The PDK used here is IHP SG13G2 with a modified .lib file: the timing, capacitance and power values were changed, while the .lef, .gds and wire RC files are unchanged. All results below are for the modified .lib, and differ from what the original PDK gives.

$ cat src/rtl/rbm_input_binarizer_pkg.sv
// rtl/rbm_input_binarizer_pkg.sv - shared state encodings and constants for rbm_input_binarizer
package rbm_input_binarizer_pkg;

  localparam logic [1:0] ST_LOAD    = 2'd0;
  localparam logic [1:0] ST_PRESENT = 2'd1;
  localparam logic [1:0] ST_RELEASE = 2'd2;

  // Feedback taps for x^8+x^6+x^5+x^4+1 on a left-shifting Fibonacci register
  localparam logic [7:0] LFSR_TAPS = 8'hB8;

  localparam int DEFAULT_THRESHOLD = 128;

  function automatic logic lfsr_feedback(input logic [7:0] state);
    return ^(state & LFSR_TAPS);
  endfunction

endpackage

$ cat src/rtl/rbm_lfsr8.sv
// rtl/rbm_lfsr8.sv - 8-bit Fibonacci LFSR with enable and synchronous seed load
module rbm_lfsr8
  import rbm_input_binarizer_pkg::*;
#(
  parameter logic [7:0] SEED = 8'hA5
) (
  input  logic       clk_i,
  input  logic       load_i,
  input  logic       en_i,
  output logic [7:0] rnd_o
);

  logic [7:0] lfsr_q;
  logic [7:0] lfsr_d;

  always_comb begin
    lfsr_d = lfsr_q;
    if (en_i) lfsr_d = {lfsr_q[6:0], lfsr_feedback(lfsr_q)};
  end

  always_ff @(posedge clk_i) begin
    if (load_i) lfsr_q <= SEED;
    else        lfsr_q <= lfsr_d;
  end

  assign rnd_o = lfsr_q;

endmodule

$ cat src/rtl/rbm_input_binarizer.sv
// rtl/rbm_input_binarizer.sv - binarizes a pixel stream into a visible vector and handshakes with an RBM layer
// Optional stochastic binarization against an LFSR is enabled by defining STOCHASTIC_BIN_EN.
module rbm_input_binarizer
  import rbm_input_binarizer_pkg::*;
#(
  parameter int         pixel_bitlength = 8,
  parameter int         input_dim       = 15,
  parameter int         threshold       = DEFAULT_THRESHOLD,
  parameter logic [7:0] lfsr_seed       = 8'hA5
) (
  input  logic                       clock,
  input  logic                       reset,
  input  logic [pixel_bitlength-1:0] pixel_in,
  input  logic                       pixel_valid,
  input  logic                       pixel_last,
  output logic                       pixel_ready,
  input  logic                       layer_finish,
  output logic                       data_valid,
  output logic [input_dim-1:0]       InputData,
  output logic                       layer_reset,
  output logic                       frame_err,
  output logic [15:0]                sample_count
);

  localparam int            IW       = (input_dim > 1) ? $clog2(input_dim) : 1;
  localparam logic [IW-1:0] LAST_IDX = IW'(input_dim - 1);

  logic [1:0]           state_q, state_d;
  logic [IW-1:0]        idx_q, idx_d;
  logic [input_dim-1:0] data_q, data_d;
  logic                 err_q, err_d;
  logic [15:0]          cnt_q, cnt_d;
  logic                 xfer;
  logic                 bin_bit;
  logic                 at_last;

  assign xfer    = pixel_valid && (state_q == ST_LOAD);
  assign at_last = (idx_q == LAST_IDX);

`ifdef STOCHASTIC_BIN_EN
  localparam int unused_threshold = threshold;
  logic [7:0] rnd;

  rbm_lfsr8 #(
    .SEED (lfsr_seed)
  ) u_lfsr (
    .clk_i  (clock),
    .load_i (reset),
    .en_i   (xfer),
    .rnd_o  (rnd)
  );

  assign bin_bit = (pixel_in > pixel_bitlength'(rnd));
`else
  localparam logic [7:0] unused_seed = lfsr_seed;
  assign bin_bit = (pixel_in >= pixel_bitlength'(threshold));
`endif

  always_comb begin
    state_d = state_q;
    idx_d   = idx_q;
    data_d  = data_q;
    err_d   = err_q;
    cnt_d   = cnt_q;
    case (state_q)
      ST_LOAD: begin
        if (xfer) begin
          data_d[idx_q] = bin_bit;
          if (pixel_last || at_last) begin
            // Zero-fill everything above the closing index so a short sample is clean
            for (int k = 0; k < input_dim; k++) begin
              if (k > int'(idx_q)) data_d[k] = 1'b0;
            end
            idx_d   = '0;
            state_d = ST_PRESENT;
            if (pixel_last != at_last) err_d = 1'b1;
          end else begin
            idx_d = idx_q + IW'(1);
          end
        end
      end
      ST_PRESENT: begin
        if (layer_finish) begin
          state_d = ST_RELEASE;
          cnt_d   = cnt_q + 16'd1;
        end
      end
      ST_RELEASE: begin
        state_d = ST_LOAD;
        data_d  = '0;
      end
      default: state_d = ST_LOAD;
    endcase
  end

  always_ff @(posedge clock) begin
    if (reset) begin
      state_q <= ST_LOAD;
      idx_q   <= '0;
      data_q  <= '0;
      err_q   <= 1'b0;
      cnt_q   <= 16'd0;
    end else begin
      state_q <= state_d;
      idx_q   <= idx_d;
      data_q  <= data_d;
      err_q   <= err_d;
      cnt_q   <= cnt_d;
    end
  end

  assign pixel_ready  = (state_q == ST_LOAD);
  assign data_valid   = (state_q == ST_PRESENT);
  assign layer_reset  = (state_q == ST_RELEASE);
  assign InputData    = data_q;
  assign frame_err    = err_q;
  assign sample_count = cnt_q;

endmodule

$ cat config.mk
export PLATFORM = ihp-sg13g2
export DESIGN_NAME = rbm_input_binarizer
export DESIGN_NICKNAME = d
export VERILOG_FILES = /design/src/rtl/rbm_input_binarizer_pkg.sv /design/src/rtl/rbm_lfsr8.sv /design/src/rtl/rbm_input_binarizer.sv
export SDC_FILE = /design/constraint.sdc
export NUM_CORES = 1
export LEC_CHECK = 0
export ABC_AREA = 1
export BUFFER_PORTS_ARGS = -buffer_cell sg13g2_buf_1
export CAP_MARGIN = 0
export CORE_ASPECT_RATIO = 0.5
export CORE_MARGIN = 18
export CORE_UTILIZATION = 30
export CTS_CLUSTER_DIAMETER = 30
export CTS_CLUSTER_SIZE = 4
export DETAILED_ROUTE_END_ITERATION = 16
export LIB_FILES = /design/modified/sg13g2_stdcell_typ_1p20V_25C.lib
export PLACE_DENSITY = 0.56
export SLEW_MARGIN = 20
export SYNTH_ARGS = -nofsm -noshare
export SYNTH_HDL_FRONTEND = slang
export SYNTH_SLANG_ARGS = --single-unit
$ cat constraint.sdc
create_clock -name clock -period 1.87 [get_ports clock]
set_clock_uncertainty 0.15 [all_clocks]
set_input_delay 0.374 -clock clock [delete_from_list [all_inputs] [get_ports clock]]
set_output_delay 0.374 -clock clock [all_outputs]
set_load 0.01 [all_outputs]
$ cat ihp-sg13g2_excerpts/config.mk
# Some lines of ihp-sg13g2/config.mk
# A value set with ?= is a default, which the design's own settings replace.
export DONT_USE_CELLS += \
sg13g2_lgcp_1 \
sg13g2_sighold \
sg13g2_slgcp_1 \
sg13g2_dfrbp_2
export MIN_ROUTING_LAYER    ?= Metal2
export MAX_ROUTING_LAYER    ?= Metal5
$ cat ihp-sg13g2_excerpts/tech.lef
# Some lines of ihp-sg13g2/lef/sg13g2_tech.lef
LAYER Metal1
  TYPE ROUTING ;
  DIRECTION HORIZONTAL ;
  PITCH 0.42 ;
  WIDTH 0.16 ;
END Metal1
LAYER Metal2
  TYPE ROUTING ;
  DIRECTION VERTICAL ;
  PITCH 0.48 ;
  WIDTH 0.20 ;
END Metal2
LAYER Metal3
  TYPE ROUTING ;
  DIRECTION HORIZONTAL ;
  PITCH 0.42 ;
  WIDTH 0.20 ;
END Metal3
LAYER Metal4
  TYPE ROUTING ;
  DIRECTION VERTICAL ;
  PITCH 0.48 ;
  WIDTH 0.20 ;
END Metal4
LAYER Metal5
  TYPE ROUTING ;
  DIRECTION HORIZONTAL ;
  PITCH 0.42 ;
  WIDTH 0.20 ;
END Metal5
# Some lines of ihp-sg13g2/lef/sg13g2_stdcell.lef
SITE CoreSite
  CLASS CORE ;
  SIZE 0.48 BY 3.78 ;
END CoreSite
$ cat ihp-sg13g2_excerpts/setRC.tcl
# Some lines of ihp-sg13g2/setRC.tcl
# kohm/um and pF/um, for estimates until the routed wires are extracted.
set_layer_rc -layer Metal2 -resistance 2.53519E-03 -capacitance 1.69121E-04
set_layer_rc -layer Metal3 -resistance 1.54329E-03 -capacitance 1.82832E-04
set_layer_rc -layer Metal4 -resistance 6.31424E-04 -capacitance 1.66454E-04
set_layer_rc -layer Metal5 -resistance 6.84051E-04 -capacitance 8.57431E-05
set_wire_rc -signal -resistance 2.07259E-03 -capacitance 1.73072E-04
set_wire_rc -clock -resistance 2.48603E-03 -capacitance 1.44812E-04
$ cat ihp-sg13g2_excerpts/modified/cells.lib
/* modified .lib (not the original values) */
/* An excerpt, not the whole library; the values are the modified ones that the flow read. It holds,
   for a selection of cell families, the type with the most instances after synthesis of the first
   run. Some cells of the worst setup path after synthesis of the first run are included. Delay
   tables are given for some arcs of that path, cut to the rows and columns near its slews and
   loads. The other tables are samples, cut to their first index points. Everything else is left
   out. */
/* /design/modified/sg13g2_stdcell_typ_1p20V_25C.lib (modified) */
library (sg13g2_stdcell_typ_1p20V_25C) {
  delay_model : table_lookup;
  capacitive_load_unit (1,pf);
  leakage_power_unit : "1pW";
  time_unit : "1ns";
  voltage_unit : "1V";
  input_threshold_pct_fall : 50;
  input_threshold_pct_rise : 50;
  nom_voltage : 1.2;
  output_threshold_pct_fall : 50;
  output_threshold_pct_rise : 50;
  slew_lower_threshold_pct_fall : 20;
  slew_lower_threshold_pct_rise : 20;
  slew_upper_threshold_pct_fall : 80;
  slew_upper_threshold_pct_rise : 80;
  power_lut_template (POWER_7x7ds1) {
    variable_1 : input_transition_time;
    variable_2 : total_output_net_capacitance;
  }
  lu_table_template (TIMING_DELAY_7x7ds1) {
    variable_1 : input_net_transition;
    variable_2 : total_output_net_capacitance;
  }
  power_lut_template (passive_POWER_7x1ds1) {
    variable_1 : input_transition_time;
  }
  cell (sg13g2_a21oi_1) {
    area : 9.072;
    cell_leakage_power : 216.362;
    pin (Y) {
      direction : "output";
      function : "!((A1*A2)+B1)";
      timing () {
        related_pin : "A1";
        timing_sense : negative_unate;
        timing_type : combinational;
        cell_rise (TIMING_DELAY_7x7ds1) {
          index_1 ("0.0186, 0.0966, 0.174");
          index_2 ("0.001, 0.0234, 0.039");
          values ( \
            "0.0717726, 0.273416, 0.411166", \
            "0.111151, 0.323078, 0.461477", \
            "0.132707, 0.364832, 0.504992" \
          );
        }
      }
    }
    pin (A1) {
      direction : "input";
      capacitance : 0.0039181;
    }
    pin (A2) {
      direction : "input";
      capacitance : 0.00396434;
    }
    pin (B1) {
      direction : "input";
      capacitance : 0.00374178;
    }
  }
  cell (sg13g2_buf_1) {
    area : 7.2576;
    cell_leakage_power : 170.991;
    pin (X) {
      direction : "output";
      function : "A";
      timing () {
        related_pin : "A";
        timing_sense : positive_unate;
        timing_type : combinational;
        cell_rise (TIMING_DELAY_7x7ds1) {
          index_1 ("0.0186, 0.0966");
          index_2 ("0.001, 0.0234, 0.039");
          values ( \
            "0.0596411, 0.138378, 0.190669", \
            "0.0995692, 0.179074, 0.23145" \
          );
        }
      }
    }
    pin (A) {
      direction : "input";
      capacitance : 0.00258026;
    }
  }
  cell (sg13g2_dfrbpq_1) {
    area : 48.9888;
    cell_leakage_power : 469.675;
    pin (Q) {
      direction : "output";
      function : "IQ";
      timing () {
        related_pin : "CLK";
        timing_sense : non_unate;
        timing_type : rising_edge;
        cell_rise (TIMING_DELAY_7x7ds1) {
          index_1 ("0.0186, 0.0966");
          index_2 ("0.001, 0.0234");
          values ( \
            "0.303245, 0.429819", \
            "0.376133, 0.503822" \
          );
        }
      }
    }
    pin (CLK) {
      direction : "input";
      capacitance : 0.00354519;
      internal_power () {
        rise_power (passive_POWER_7x1ds1) {
          index_1 ("0.0186, 0.0966, 0.174");
          values ( \
            "0.0130352, 0.0125794, 0.0126105" \
          );
        }
      }
    }
    pin (D) {
      direction : "input";
      capacitance : 0.00181711;
    }
    pin (RESET_B) {
      direction : "input";
      capacitance : 0.00651092;
    }
    ff (IQ,IQN) {
      clear : "RESET_B'";
      clocked_on : "CLK";
      next_state : "D";
    }
  }
  cell (sg13g2_inv_1) {
    area : 5.4432;
    cell_leakage_power : 60.4831;
    pin (Y) {
      direction : "output";
      function : "!(A)";
      timing () {
        related_pin : "A";
        timing_sense : negative_unate;
        timing_type : combinational;
        cell_rise (TIMING_DELAY_7x7ds1) {
          index_1 ("0.0186, 0.0966, 0.174");
          index_2 ("0.001, 0.0234, 0.039");
          values ( \
            "0.0220042, 0.0908397, 0.137107", \
            "0.0426217, 0.136296, 0.184406", \
            "0.0529215, 0.172302, 0.226024" \
          );
        }
      }
      internal_power () {
        related_pin : "A";
        rise_power (POWER_7x7ds1) {
          index_1 ("0.0186, 0.0966, 0.174");
          index_2 ("0.001, 0.0234, 0.039");
          values ( \
            "0.00220164, 0.00283117, 0.00282251", \
            "0.00220098, 0.00248073, 0.00259189", \
            "0.00246703, 0.00239997, 0.00246712" \
          );
        }
      }
    }
    pin (A) {
      direction : "input";
      capacitance : 0.0030395;
    }
  }
  cell (sg13g2_nand2_1) {
    area : 7.2576;
    cell_leakage_power : 104.807;
    pin (Y) {
      direction : "output";
      function : "!(A*B)";
      timing () {
        related_pin : "A";
        timing_sense : negative_unate;
        timing_type : combinational;
        cell_rise (TIMING_DELAY_7x7ds1) {
          index_1 ("0.0186, 0.0966, 0.174");
          index_2 ("0.001, 0.0234");
          values ( \
            "0.0258985, 0.0990207", \
            "0.0498244, 0.147645", \
            "0.0617644, 0.186171" \
          );
        }
        cell_fall (TIMING_DELAY_7x7ds1) {
          index_1 ("0.0966, 0.174");
          index_2 ("0.001, 0.0234");
          values ( \
            "0.0603416, 0.188783", \
            "0.0749809, 0.229366" \
          );
        }
      }
    }
    pin (A) {
      direction : "input";
      capacitance : 0.00401144;
    }
    pin (B) {
      direction : "input";
      capacitance : 0.00413959;
    }
  }
  cell (sg13g2_nand3_1) {
    area : 9.072;
    pin (Y) {
      direction : "output";
      function : "!(A*B*C)";
      timing () {
        related_pin : "A";
        timing_sense : negative_unate;
        timing_type : combinational;
        cell_fall (TIMING_DELAY_7x7ds1) {
          index_1 ("0.0966, 0.174");
          index_2 ("0.001, 0.0234");
          values ( \
            "0.0791395, 0.247472", \
            "0.0976218, 0.287655" \
          );
        }
      }
    }
    pin (A) {
      direction : "input";
      capacitance : 0.00400288;
    }
    pin (B) {
      direction : "input";
      capacitance : 0.00418319;
    }
    pin (C) {
      direction : "input";
      capacitance : 0.00414105;
    }
  }
  cell (sg13g2_nor2_1) {
    area : 7.2576;
    cell_leakage_power : 84.582;
    pin (Y) {
      direction : "output";
      function : "!(A+B)";
      internal_power () {
        related_pin : "B";
        rise_power (POWER_7x7ds1) {
          index_1 ("0.0186, 0.0966, 0.174");
          index_2 ("0.001, 0.0234, 0.039");
          values ( \
            "0.00362848, 0.00430715, 0.00431122", \
            "0.00349298, 0.0038957, 0.0039534", \
            "0.00374328, 0.00385977, 0.0038907" \
          );
        }
      }
    }
    pin (A) {
      direction : "input";
      capacitance : 0.00331434;
    }
    pin (B) {
      direction : "input";
      capacitance : 0.00318178;
    }
  }
  cell (sg13g2_nor2b_2) {
    area : 12.7008;
    pin (Y) {
      direction : "output";
      function : "!(A+!B_N)";
      timing () {
        related_pin : "A";
        timing_sense : negative_unate;
        timing_type : combinational;
        cell_rise (TIMING_DELAY_7x7ds1) {
          index_1 ("0.0186, 0.0966");
          index_2 ("0.001, 0.0468");
          values ( \
            "0.0347157, 0.188617", \
            "0.057975, 0.228535" \
          );
        }
      }
    }
    pin (A) {
      direction : "input";
      capacitance : 0.0061821;
    }
    pin (B_N) {
      direction : "input";
      capacitance : 0.00292171;
    }
  }
  cell (sg13g2_nor3_2) {
    area : 16.3296;
    pin (Y) {
      direction : "output";
      function : "!(A+B+C)";
      timing () {
        related_pin : "C";
        timing_sense : negative_unate;
        timing_type : combinational;
        cell_rise (TIMING_DELAY_7x7ds1) {
          index_1 ("0.0186, 0.0966, 0.174, 0.3294");
          index_2 ("0.001, 0.0468, 0.078");
          values ( \
            "0.0523166, 0.286484, 0.441558", \
            "0.078566, 0.319608, 0.475492", \
            "0.0946839, 0.354196, 0.510015", \
            "0.116828, 0.421273, 0.58182" \
          );
        }
      }
    }
    pin (A) {
      direction : "input";
      capacitance : 0.00627806;
    }
    pin (B) {
      direction : "input";
      capacitance : 0.00626946;
    }
    pin (C) {
      direction : "input";
      capacitance : 0.00607332;
    }
  }
  cell (sg13g2_o21ai_1) {
    area : 9.072;
    cell_leakage_power : 191.226;
    pin (Y) {
      direction : "output";
      function : "!((A1+A2)*B1)";
      timing () {
        related_pin : "A1";
        timing_sense : negative_unate;
        timing_type : combinational;
        cell_rise (TIMING_DELAY_7x7ds1) {
          index_1 ("0.0186, 0.0966, 0.174");
          index_2 ("0.001, 0.0234, 0.039");
          values ( \
            "0.0862255, 0.288479, 0.426969", \
            "0.122999, 0.330281, 0.469137", \
            "0.14691, 0.366057, 0.505421" \
          );
        }
      }
    }
    pin (A1) {
      direction : "input";
      capacitance : 0.00428187;
    }
    pin (A2) {
      direction : "input";
      capacitance : 0.00424256;
    }
    pin (B1) {
      direction : "input";
      capacitance : 0.00407623;
    }
  }
  cell (sg13g2_tiehi) {
    area : 7.2576;
    cell_leakage_power : 67.9373;
    pin (L_HI) {
      direction : "output";
      function : "1";
    }
  }
  cell (sg13g2_xnor2_1) {
    area : 14.5152;
    cell_leakage_power : 259.04;
    pin (Y) {
      direction : "output";
      function : "!(A^B)";
      timing () {
        related_pin : "A";
        timing_sense : non_unate;
        timing_type : combinational;
        cell_rise (TIMING_DELAY_7x7ds1) {
          index_1 ("0.0186, 0.0966, 0.174");
          index_2 ("0.001, 0.0234");
          values ( \
            "0.0669072, 0.22929", \
            "0.100783, 0.268857", \
            "0.121828, 0.303031" \
          );
        }
      }
    }
    pin (A) {
      direction : "input";
      capacitance : 0.00590288;
    }
    pin (B) {
      direction : "input";
      capacitance : 0.00534273;
    }
  }
}
Results with the modified .lib:
# The excerpt's cells in the synthesized netlist of the first run
# cell_type n area_um2
set synth_cell_usage {}
lappend synth_cell_usage {nor2_1 64 464.5}
lappend synth_cell_usage {inv_1 43 234.1}
lappend synth_cell_usage {dfrbpq_1 38 1861.6}
lappend synth_cell_usage {nand2_1 18 130.6}
lappend synth_cell_usage {a21oi_1 16 145.2}
lappend synth_cell_usage {o21ai_1 10 90.7}
lappend synth_cell_usage {buf_1 5 36.3}
lappend synth_cell_usage {nor3_2 4 65.3}
lappend synth_cell_usage {nand3_1 3 27.2}
lappend synth_cell_usage {xnor2_1 2 29.0}
lappend synth_cell_usage {nor2b_2 1 12.7}
lappend synth_cell_usage {tiehi 1 7.3}
lappend synth_cell_usage {{other types (9)} 57 558.5}
lappend synth_cell_usage {{all cells} 262 3662.9}

# Slew, load and delay along the worst setup path after synthesis of the first run
# No wires, ideal clock.
dict set report synth_path_start {
  kind {reg2reg}
  launch_clock_arrival_ns 0.0000
}
# cell_type arc edges input_transition_ns output_load_pF arc_delay_ns t_out_ns
set synth_arcs {}
lappend synth_arcs {dfrbpq_1 CLK->Q rise->rise 0.0000 0.0199 0.3922 0.3922}
lappend synth_arcs {nand2_1 A->Y rise->fall 0.1737 0.0092 0.1316 0.5238}
lappend synth_arcs {nor3_2 C->Y fall->rise 0.1019 0.0119 0.1375 0.6613}
lappend synth_arcs {nand2_2 A->Y rise->fall 0.1364 0.0130 0.1021 0.7635}
lappend synth_arcs {nor2b_2 A->Y fall->rise 0.0789 0.0144 0.1016 0.8651}
lappend synth_arcs {nand2_2 A->Y rise->fall 0.0969 0.0120 0.0887 0.9538}
lappend synth_arcs {nor3_2 C->Y fall->rise 0.0798 0.0147 0.1444 1.0982}
lappend synth_arcs {nand3_1 A->Y rise->fall 0.1511 0.0089 0.1567 1.2549}
lappend synth_arcs {nor3_2 C->Y fall->rise 0.1346 0.0106 0.1389 1.3938}
lappend synth_arcs {nand3_1 A->Y rise->fall 0.1328 0.0079 0.1428 1.5366}
lappend synth_arcs {nand2_1 A->Y fall->rise 0.1212 0.0025 0.0607 1.5974}
lappend synth_arcs {nor2b_1 B_N->Y rise->rise 0.0468 0.0018 0.1003 1.6976}
dict set report synth_capture {
  t_arrival_ns 1.6976
  required_time_ns 1.4803
  setup_slack_ns -0.2174
}

Results with the modified .lib:
==> flow_summary_export.csv, run 1 <==
group,metric,value,unit
outcome,outcome,"finished, violations left",
outcome,violations,"setup timing",
yosys,synth.cell_area,3660,um^2
detailed_routing,dr_wl_metal4,241,um
global_routing,track_usage,5.08,%
worst_hold_path,worstHoldStart,"reset",
clock_network,clk_pin_slew_worst_paths,0.04,ns
cells_and_area,postLayoutCoreUtil,43.5,%
global_routing,grt_max_degree,9,
cells_and_area,diodes,0,
die,core_area,11800,um^2
die,pin_count,48,
power_and_ir_drop,ir_drop,3060,uV
worst_hold_path,min_to,"state_q[0]",
worst_setup_path,path_class,"reg -> reg",
timing,final_max_slew_viol_count,0,
yosys,synthTopCellsByCount,"nor2_1 (64), inv_1 (43), dfrbpq_1 (38), nor3_1 (28), nand2_1 (18)",
clock_network,cts_hold_buffers,0,
yosys,synth_cells,262,
detailed_routing,ant_nets,0,
timing,whs,0.270,ns
timing,period_needed,2.06,ns
detailed_routing,first_iter_violations,113,
cells_and_area,fin_nets,423,
power_and_ir_drop,powerDensity,450,nW/um^2
timing,slew_headroom,90.1,%
timing,tightest_slew,0.249,ns
worst_setup_path,worstPathArrival,1.90,ns
worst_hold_path,hold_path_depth,2,
cells_and_area,drive_gt1_share,16.1,%
clock_network,clockBufferDepth,2,
detailed_routing,route.detailed.drc,0,
die,nWellTaps,0,
die,die_area,21900,um^2
worst_setup_path,r2r_slack,-0.19,ns
global_routing,grt_pass1_vias,2233,
detailed_routing,vias,2050,
detailed_routing,wl_metal3,3.24,mm
power_and_ir_drop,total_power,2310,uW
clock_network,worstSkewPairLatency,0.22,ns
timing,fin_ws,-0.192,ns
yosys,yosys.area.top_type_share,50.8,%
clock_network,cts_tree,"built",
detailed_routing,highest_layer,"Metal4",
detailed_routing,drt-total-wl,7.72,mm
placement,gp_congestion,0.472,
cells_and_area,synthToLayoutAreaGrowth,40.1,%
die,initial_utilization,31.1,%
worst_setup_path,timing.rr.start,"sample_count[1]",
yosys,ys_top_cells_by_area,"dfrbpq_1 (51%), nor2_1 (13%), nor3_1 (6.9%)",
worst_setup_path,r2r-end,"sample_count[15]",
global_routing,grt_pass1_wl,12.9,mm
timing,timing.fmax,485,MHz
placement,pre_cts_ws,-0.185,ns
power_and_ir_drop,p_leak,0.509,uW
detailed_routing,dr.pass1.iters,4,
timing,hold_viol,0,
timing,drv_fanout,0,
detailed_routing,drt-wirelength-per-cell,18.6,um
placement,dp_hpwl,6.12,mm
detailed_routing,viasPerCell,4.94,
flow_run,maxCapViolCount,0,
worst_setup_path,cp-start-kind,"flop",
yosys,yosysTopAreaCell,"dfrbpq_1",
worst_setup_path,worstRegToRegCells,11,
timing,finalSetupViolations,6,
clock_network,root_buffer,"buf_8",
worst_setup_path,crit_path_end_kind,"flop",
worst_setup_path,worstPathMaxFanout,3,
placement,numPortBuffers,40,
clock_network,cts_made_buffers,9,
yosys,synthFlopType,"dfrbpq_1",
global_routing,overflow,0,
yosys,syn_area_per_cell,14.0,um^2
yosys,synth_cell_types,21,
die,die_height,114,um
detailed_routing,drt-metal2-wl,4.25,mm
clock_network,h-tree-depth,3,
clock_network,clkSinkCount,38,
timing,rsz0062_at_grt,"yes",
worst_hold_path,min_path_type,"in -> reg",
worst_setup_path,crit_required,1.71,ns
die,rows,20,
timing,fin_crit_sh,110,%
yosys,yosysSeqAreaShare,50.8,%
global_routing,antenna_found_initial,0,
yosys,ys_warn_count,1,
yosys,ys_ff_latch,38,
die,die_x,192,um
yosys,synth_most_common_cell,"nor2_1",
==> logic make-up (layout without fill, tap and decap cells) <==
family,Yosys count,after routing,share of synthesized area (%)
AOI/OAI and AO/OA,37,37,9.90
other,1,38,0.198
DFF,38,38,50.8
and+or+nand+nor,135,135,30.6
xor gates and xnor gates,2,2,0.793
buffers and inverters,49,165,7.68
==> final cells by class <==
class	count	area, um^2
flip-flops and latches	38	1870
fillers	761	6660
clock buffers	16	278
inverters	44	252
multi-input cells	174	1650
repair buffers	105	806
tie cells	38	276
==> metrics by stage <==
stage | TNS [ns] | instances | instance area (um^2)
2_1_floorplan | -0.258 | 299 | 3950
3_3_place_gp | -0.471 | 385 | 4580
3_5_place_dp | -0.550 | 385 | 4580
4_1_cts | -0.456 | 409 | 4930
5_1_grt | -1.75 | 415 | 5130
6_report | -0.465 | 415 | 5130
==> worst max-delay path, cell delays in order (launching register included) <==
cell	delay [ns]
dfrbpq_2	0.38
nand2_2	0.09
nor3_2	0.14
nand2_2	0.10
nor2b_2	0.09
nand2_2	0.08
nor3_2	0.11
nand3_1	0.17
nor3_2	0.16
nand3_1	0.19
nand2_1	0.07
nor2b_1	0.11
==> where the power goes <==
group / internal, uW / switching (uW)
sequential: 1320 / 6.27
clock: 576 / 262
combinational: 62.7 / 86.4
==> what timing repair did <==
item                                   in CTS  in global routing
pin swaps                                   2                  8
gates cloned                                0                  0
setup endpoints to repair                   5                 25
setup buffers                               8                 11
resized for setup                           3                 36
endpoints found under the hold margin       0                  0
==> how the worst max path moves through the flow <==
stage | from | to | depth (start not counted)
after floorplan | state_q[0] | sample_count[15] | 11
after global routing | sample_count[1] | sample_count[15] | 11
final | sample_count[1] | sample_count[15] | 11
after detailed placement | layer_finish | sample_count[15] | 12
after CTS | sample_count[1] | sample_count[15] | 11
after global placement | layer_finish | sample_count[15] | 12
==> routing by layer <==
metal	track usage, %	vias up
Metal3	8.06	32
Metal2	12.7	875
Metal4	0.234	0
Metal5	0	-
Metal1	-	1143
==> sequential cells by signal, indices dropped and copies added (netlist names) <==
name          count
InputData        15
frame_err         1
idx_q             4
sample_count     16
state_q           2
==> placed cells by master (no fill, tap or decap) <==
master / synthesis / routed
buf_1: 5 / 100
nor2_1: 64 / 48
inv_1: 43 / 39
tiehi: 1 / 38
dfrbpq_1: 38 / 32
nor3_1: 28 / 22
nor2_2: 0 / 16
nand2_1: 18 / 16
a21oi_1: 16 / 13
nor3_2: 4 / 10
o21ai_1: 10 / 10
buf_8: 0 / 10
a22oi_1: 9 / 9
nor2b_1: 7 / 7
buf_2: 0 / 7
dfrbpq_2: 0 / 6
inv_2: 0 / 4
nand2_2: 2 / 4
buf_4: 0 / 4
a21oi_2: 0 / 3
nand3_1: 3 / 3
nand2b_1: 3 / 3
nor4_1: 3 / 2
nand4_1: 2 / 2
xnor2_1: 2 / 2
a221oi_1: 2 / 2
inv_4: 1 / 1
nor2b_2: 1 / 1
nor4_2: 0 / 1
(Power assumes the default switching activity.)
==> inputs of run 2 (changes only) <==
--- a/config.mk
+++ b/config.mk
@@ -15,7 +15,7 @@
 export CTS_CLUSTER_SIZE = 4
 export DETAILED_ROUTE_END_ITERATION = 16
 export LIB_FILES = /design/modified/sg13g2_stdcell_typ_1p20V_25C.lib
-export PLACE_DENSITY = 0.56
+export PLACE_DENSITY = 0.58
 export SLEW_MARGIN = 20
 export SYNTH_ARGS = -nofsm -noshare
 export SYNTH_HDL_FRONTEND = slang
Results with the modified .lib:
==> run 2 against run 1 <==
Effect of this change: the run still ends with setup timing unresolved; routed wire length grew 0.31%; combinational power shrank 3%; die area unchanged; core utilization fell by 0.92 points; non-clock buffer count fell by 10; first-iteration DRC count down 0.88%; cell area down 2.1%; global-route usage about the same; cell count is 2.4% lower; largest cell class unchanged.
==> flow_summary_export.csv, run 2 (synthesis gave the netlist of run 1 again) <==
group,metric,value,unit
clock_network,clkSinkCount,38,
outcome,violations,"setup timing",
worst_setup_path,worst-path-buf-inv,1,
worst_setup_path,worstPathMaxFanout,4,
worst_setup_path,path_depth,10,
cells_and_area,final_common_cell,"buf_1",
detailed_routing,viasPerCell,4.95,
power_and_ir_drop,power_switching,358,uW
cells_and_area,final_cell_area,5020,um^2
cells_and_area,largest_reg_flops,16,
timing,timing.fmax,481,MHz
timing,fin_crit_sh,111,%
placement,gp_congestion,0.472,
clock_network,root_buffer,"buf_8",
worst_hold_path,min_path_type,"in -> reg",
worst_setup_path,crit_required,1.72,ns
flow_run,maxCapViolCount,0,
die,rows,20,
cells_and_area,synthToLayoutAreaGrowth,37.1,%
power_and_ir_drop,switching_share,15.5,%
placement,place_inst,380,
cells_and_area,drive_gt1_share,14.1,%
die,core_area,11800,um^2
global_routing,track_usage,5.03,%
power_and_ir_drop,internal-power,1950,uW
timing,rsz0062_at_grt,"yes",
cells_and_area,fin_nets,413,
detailed_routing,route.detailed.drc,0,
worst_setup_path,cp-start-kind,"flop",
clock_network,h-tree-depth,3,
detailed_routing,ant_nets,0,
global_routing,grt_pass1_wl,12.6,mm
placement,numPortBuffers,40,
timing,drv_fanout,0,
power_and_ir_drop,p_comb_share,6.2,%
worst_setup_path,worstPathArrival,1.93,ns
worst_setup_path,path_class,"reg -> reg",
die,pin_count,48,
die,initial_utilization,31.1,%
timing,slew_headroom,90.7,%
timing,hold_viol,0,
detailed_routing,wl_metal3,3.17,mm
global_routing,grt_max_degree,9,
placement,dp_hpwl,6.16,mm
global_routing,antenna_found_initial,0,
worst_hold_path,hold_path_depth,2,
die,die_height,114,um
worst_setup_path,crit_path_end_kind,"flop",
power_and_ir_drop,seqPwrFrac,57.3,%
detailed_routing,drt-total-wl,7.75,mm
detailed_routing,dr_wl_metal4,50,um
timing,tightest_slew,0.232,ns
worst_setup_path,cp_top_family,"simple AND/OR/NAND/NOR gates",
worst_setup_path,slowest_delay,0.37,ns
timing,whs,0.342,ns
power_and_ir_drop,power.share.clock,36.5,%
cells_and_area,layout_common_cells,"buf_1 (94), nor2_1 (53), inv_1 (40)",
global_routing,grt_pass1_vias,2097,
clock_network,cts_made_buffers,9,
die,nWellTaps,0,
worst_setup_path,path_cells,"nand2_2, nor3_2, nand4_1, nor3_2, nand4_1, nor3_2, buf_1, nand3_1, nand2_1, nor2b_2",
outcome,outcome,"finished, violations left",
worst_setup_path,slowest_stage,"dfrbpq_2",
worst_setup_path,crit_top_cell,"nor3_2",
clock_network,cts_tree,"built",
clock_network,worstSkewPairLatency,0.22,ns
timing,finalSetupViolations,5,
cells_and_area,instances_no_fill,405,
detailed_routing,dr.pass1.iters,4,
die,die_x,192,um
clock_network,clockBufferDepth,2,
power_and_ir_drop,powerDensity,460,nW/um^2
global_routing,overflow,0,
power_and_ir_drop,ir_drop,10700,uV
detailed_routing,drt-wirelength-per-cell,19.1,um
power_and_ir_drop,p_leak,0.514,uW
detailed_routing,first_iter_violations,112,
detailed_routing,drt-metal2-wl,4.53,mm
die,die_area,21900,um^2
timing,fin_ws,-0.210,ns
clock_network,clk_pin_slew_worst_paths,0.04,ns
timing,period_needed,2.08,ns
worst_setup_path,worstRegToRegCells,10,
placement,postPlaceCellArea,4560,um^2
detailed_routing,vias,2005,
timing,final_max_slew_viol_count,0,
cells_and_area,diodes,0,
==> run 2: cell types whose count changed in the layout (fill, tap and decap cells not counted), sizes merged <==
cell | previous run | this run
buf | 121 | 111
==> run 2: repair_timing <==
action | CTS | global route
setup buffers | 8 | 3
resized for setup | 5 | 25
hold buffers | 0 | 0
setup endpoints to repair | 7 | 23
pin swaps | 1 | 5
==> run 2: final timing paths <==
check        slack, ns                to              from
min reg2reg       0.41  sample_count[14]  sample_count[14]
max reg2reg      -0.21  sample_count[15]   sample_count[1]
max              -0.21  sample_count[15]   sample_count[1]
min               0.34  sample_count[10]             reset
==> run 2: metal layers <==
layer / track usage [%] / share of wire, % / up-vias
Metal1: - / - / 1123
Metal3: 7.60 / 41 / 16
Metal4: 0 / 0.65 / 0
Metal2: 13.3 / 58 / 866
Metal5: 0 / 0 / -
==> run 2: power groups by stage <==
| stage | Combinational (uW) | Sequential [uW] | Clock [uW] |
|---|---|---|---|
| 6_report | 144 | 1320 | 843 |
| 5_1_grt | 161 | 1320 | 891 |
| 4_1_cts | 136 | 1320 | 858 |
| 3_5_place_dp | 135 | 1340 | 0 |
| 3_3_place_gp | 134 | 1340 | 0 |
| 2_1_floorplan | 83.7 | 1340 | 0 |
==> run 2: cell type report <==
class	instances	area, um^2
multi-input combinational	174	1620
clock buffer	16	278
inverter	44	250
timing repair buffer	95	726
fill	777	6770
sequential	38	1870
tie	38	276
==> run 2: worst register-to-register path, stage by stage, from the launching register on <==
cell and delay, ns:
dfrbpq_2 0.37, nand2_2 0.09, nor3_2 0.15, nand4_1 0.17, nor3_2 0.12, nand4_1 0.21, nor3_2 0.20, buf_1 0.15
nand3_1 0.11, nand2_1 0.10, nor2b_2 0.05
==> run 2: through the flow <==
stage / utilization, % / setup slack [ns] / setup TNS [ns] / total power [uW]
final: 42.6 / -0.210 / -0.595 / 2310
after global routing: 42.6 / -0.419 / -2.04 / 2370
after CTS: 41.7 / -0.163 / -0.532 / 2310
after detailed placement: 38.6 / -0.213 / -0.735 / 1470
after global placement: 38.6 / -0.197 / -0.584 / 1470
after floorplan: - / -0.151 / -0.258 / 1420
==> inputs of run 3 (changes only) <==
--- a/config.mk
+++ b/config.mk
@@ -8,6 +8,8 @@
 export ABC_AREA = 1
 export BUFFER_PORTS_ARGS = -buffer_cell sg13g2_buf_1
 export CAP_MARGIN = 0
+export CELL_PAD_IN_SITES_DETAIL_PLACEMENT = 0
+export CELL_PAD_IN_SITES_GLOBAL_PLACEMENT = 1
 export CORE_ASPECT_RATIO = 0.5
 export CORE_MARGIN = 18
 export CORE_UTILIZATION = 30
@@ -15,7 +17,7 @@
 export CTS_CLUSTER_SIZE = 4
 export DETAILED_ROUTE_END_ITERATION = 16
 export LIB_FILES = /design/modified/sg13g2_stdcell_typ_1p20V_25C.lib
-export PLACE_DENSITY = 0.58
+export PLACE_DENSITY = 0.7
 export SLEW_MARGIN = 20
 export SYNTH_ARGS = -nofsm -noshare
 export SYNTH_HDL_FRONTEND = slang
Results with the modified .lib:
==> run 3 against run 2 <==
Effect of this change: the run still ends with setup timing unresolved; routed wire length is 2.0% lower; total power hardly changed; critical path depth grew 1; setup slack better by 0.028 ns; via count decreased by 0.60%; combinational power barely moved; cell area is 0.61% higher; cell count is 1.5% higher; sequential cell count is the same; sequential power is essentially flat; global-route usage about the same; die area unchanged.
==> flow_summary_export.csv, run 3 (synthesis gave the netlist of run 1 again) <==
group,metric,value,unit
timing,whs,0.341,ns
detailed_routing,drt-total-wl,7.59,mm
global_routing,overflow,0,
worst_setup_path,cp-start-kind,"flop",
cells_and_area,seq_area,1870,um^2
global_routing,grt_pass1_wl,12.8,mm
timing,drv_fanout,0,
cells_and_area,multi_input_area,1600,um^2
cells_and_area,final_common_cell,"buf_1",
timing,fin_ws,-0.182,ns
clock_network,h-tree-depth,3,
worst_hold_path,hold_path_depth,2,
timing,tightest_slew,0.254,ns
clock_network,root_buffer,"buf_8",
timing,rsz0062_at_grt,"yes",
clock_network,cts_tree,"built",
detailed_routing,viasPerCell,4.85,
worst_setup_path,worstPathArrival,1.90,ns
timing,period_needed,2.05,ns
clock_network,cts_made_buffers,9,
cells_and_area,nFillCells,770,
outcome,violations,"setup timing",
placement,gp_congestion,0.484,
worst_setup_path,r2r_slack,-0.18,ns
placement,dp_hpwl,6.03,mm
flow_run,maxCapViolCount,0,
clock_network,clkSinkCount,38,
worst_setup_path,worstRegToRegCells,11,
cells_and_area,synthToLayoutAreaGrowth,38.0,%
timing,fin_crit_sh,110,%
detailed_routing,drt-metal2-wl,4.27,mm
detailed_routing,vias,1993,
die,core_area,11800,um^2
die,pin_count,48,
die,nWellTaps,0,
detailed_routing,drt-wirelength-per-cell,18.5,um
cells_and_area,layout_common_cells,"buf_1 (99), nor2_1 (53), tiehi (38)",
worst_hold_path,min_path_type,"in -> reg",
detailed_routing,first_iter_violations,108,
die,initial_utilization,31.1,%
die,rows,20,
timing,finalSetupViolations,6,
worst_setup_path,crit_required,1.72,ns
cells_and_area,fin_nets,419,
power_and_ir_drop,powerDensity,457,nW/um^2
detailed_routing,wl_metal3,3.26,mm
die,die_area,21900,um^2
clock_network,worstSkewPairLatency,0.22,ns
cells_and_area,diodes,0,
detailed_routing,dr.pass1.iters,4,
power_and_ir_drop,p_leak,0.511,uW
global_routing,grt_pass1_vias,2190,
worst_setup_path,crit_path_end_kind,"flop",
worst_setup_path,path_class,"reg -> reg",
detailed_routing,route.detailed.drc,0,
global_routing,track_usage,5.07,%
timing,setup_tns,-0.714,ns
placement,numPortBuffers,40,
timing,final_max_slew_viol_count,0,
die,die_x,192,um
global_routing,antenna_found_initial,0,
outcome,outcome,"finished, violations left",
clock_network,clk_pin_slew_worst_paths,0.04,ns
timing,hold_viol,0,
power_and_ir_drop,ir_drop,3430,uV
cells_and_area,drive_gt1_share,14.8,%
detailed_routing,dr_wl_metal4,63,um
timing,timing.fmax,487,MHz
timing,slew_headroom,89.9,%
clock_network,clockBufferDepth,2,
cells_and_area,largest_reg_flops,16,
global_routing,grt_max_degree,9,
worst_setup_path,worstPathMaxFanout,3,
detailed_routing,ant_nets,0,
die,die_height,114,um
-- run 3: report_power, final --
part,total [uW],switching [uW],internal [uW]
Sequential,1320,6.26,1320
Clock,844,267,577
Combinational,143,84.7,58.1
Total,2310,358,1950
-- run 3: metrics by stage --
step / std cells / setup WS (ns) / util [%] / power [uW] / area (um^2)
after floorplan: 299 / -0.151 / - / 1420 / 3950
after global placement: 384 / -0.184 / 38.8 / 1470 / 4580
after detailed placement: 384 / -0.180 / 38.8 / 1470 / 4580
after CTS: 407 / -0.141 / 41.8 / 2320 / 4930
after global routing: 411 / -0.346 / 42.9 / 2380 / 5050
final: 411 / -0.182 / 42.9 / 2310 / 5050
-- run 3: layer usage --
layer	vias up	global-route usage, %	share of wire, %
Metal4	0	0	0.83
Metal2	847	13.0	56
Metal1	1138	-	-
Metal3	8	7.97	43
Metal5	-	0	0
-- run 3: path summary, 6_finish.rpt --
check                   start                to
max           sample_count[1]  sample_count[15]
min                     reset        state_q[0]
max reg2reg   sample_count[1]  sample_count[15]
min reg2reg  sample_count[14]  sample_count[14]
-- run 3: final cells by class --
type                            count  share of cell area (%)
Inverter                           44                    5.13
Multi-Input combinational cell    174                    31.7
Sequential cell                    38                    37.1
Clock buffer                       16                    5.49
Tie cell                           38                    5.46
Timing Repair Buffer              101                    15.1
-- run 3: repair_timing --
item / 4_1_cts / 5_1_grt
hold buffers: 0 / 0
hold endpoints to repair: 0 / 0
pin swaps: 2 / 6
setup buffers: 8 / 7
setup endpoints to repair: 6 / 21
gates resized for setup: 5 / 27
-- run 3: critical path, cell delays in order, from the launching register on --
cell      delay (ns)
dfrbpq_2        0.38
nand2_2         0.09
nor3_2          0.14
buf_1           0.14
nand4_1         0.15
nor3_2          0.12
nand4_1         0.19
nor3_2          0.16
buf_1           0.14
nand3_1         0.09
nand2_1         0.06
nor2b_1         0.04
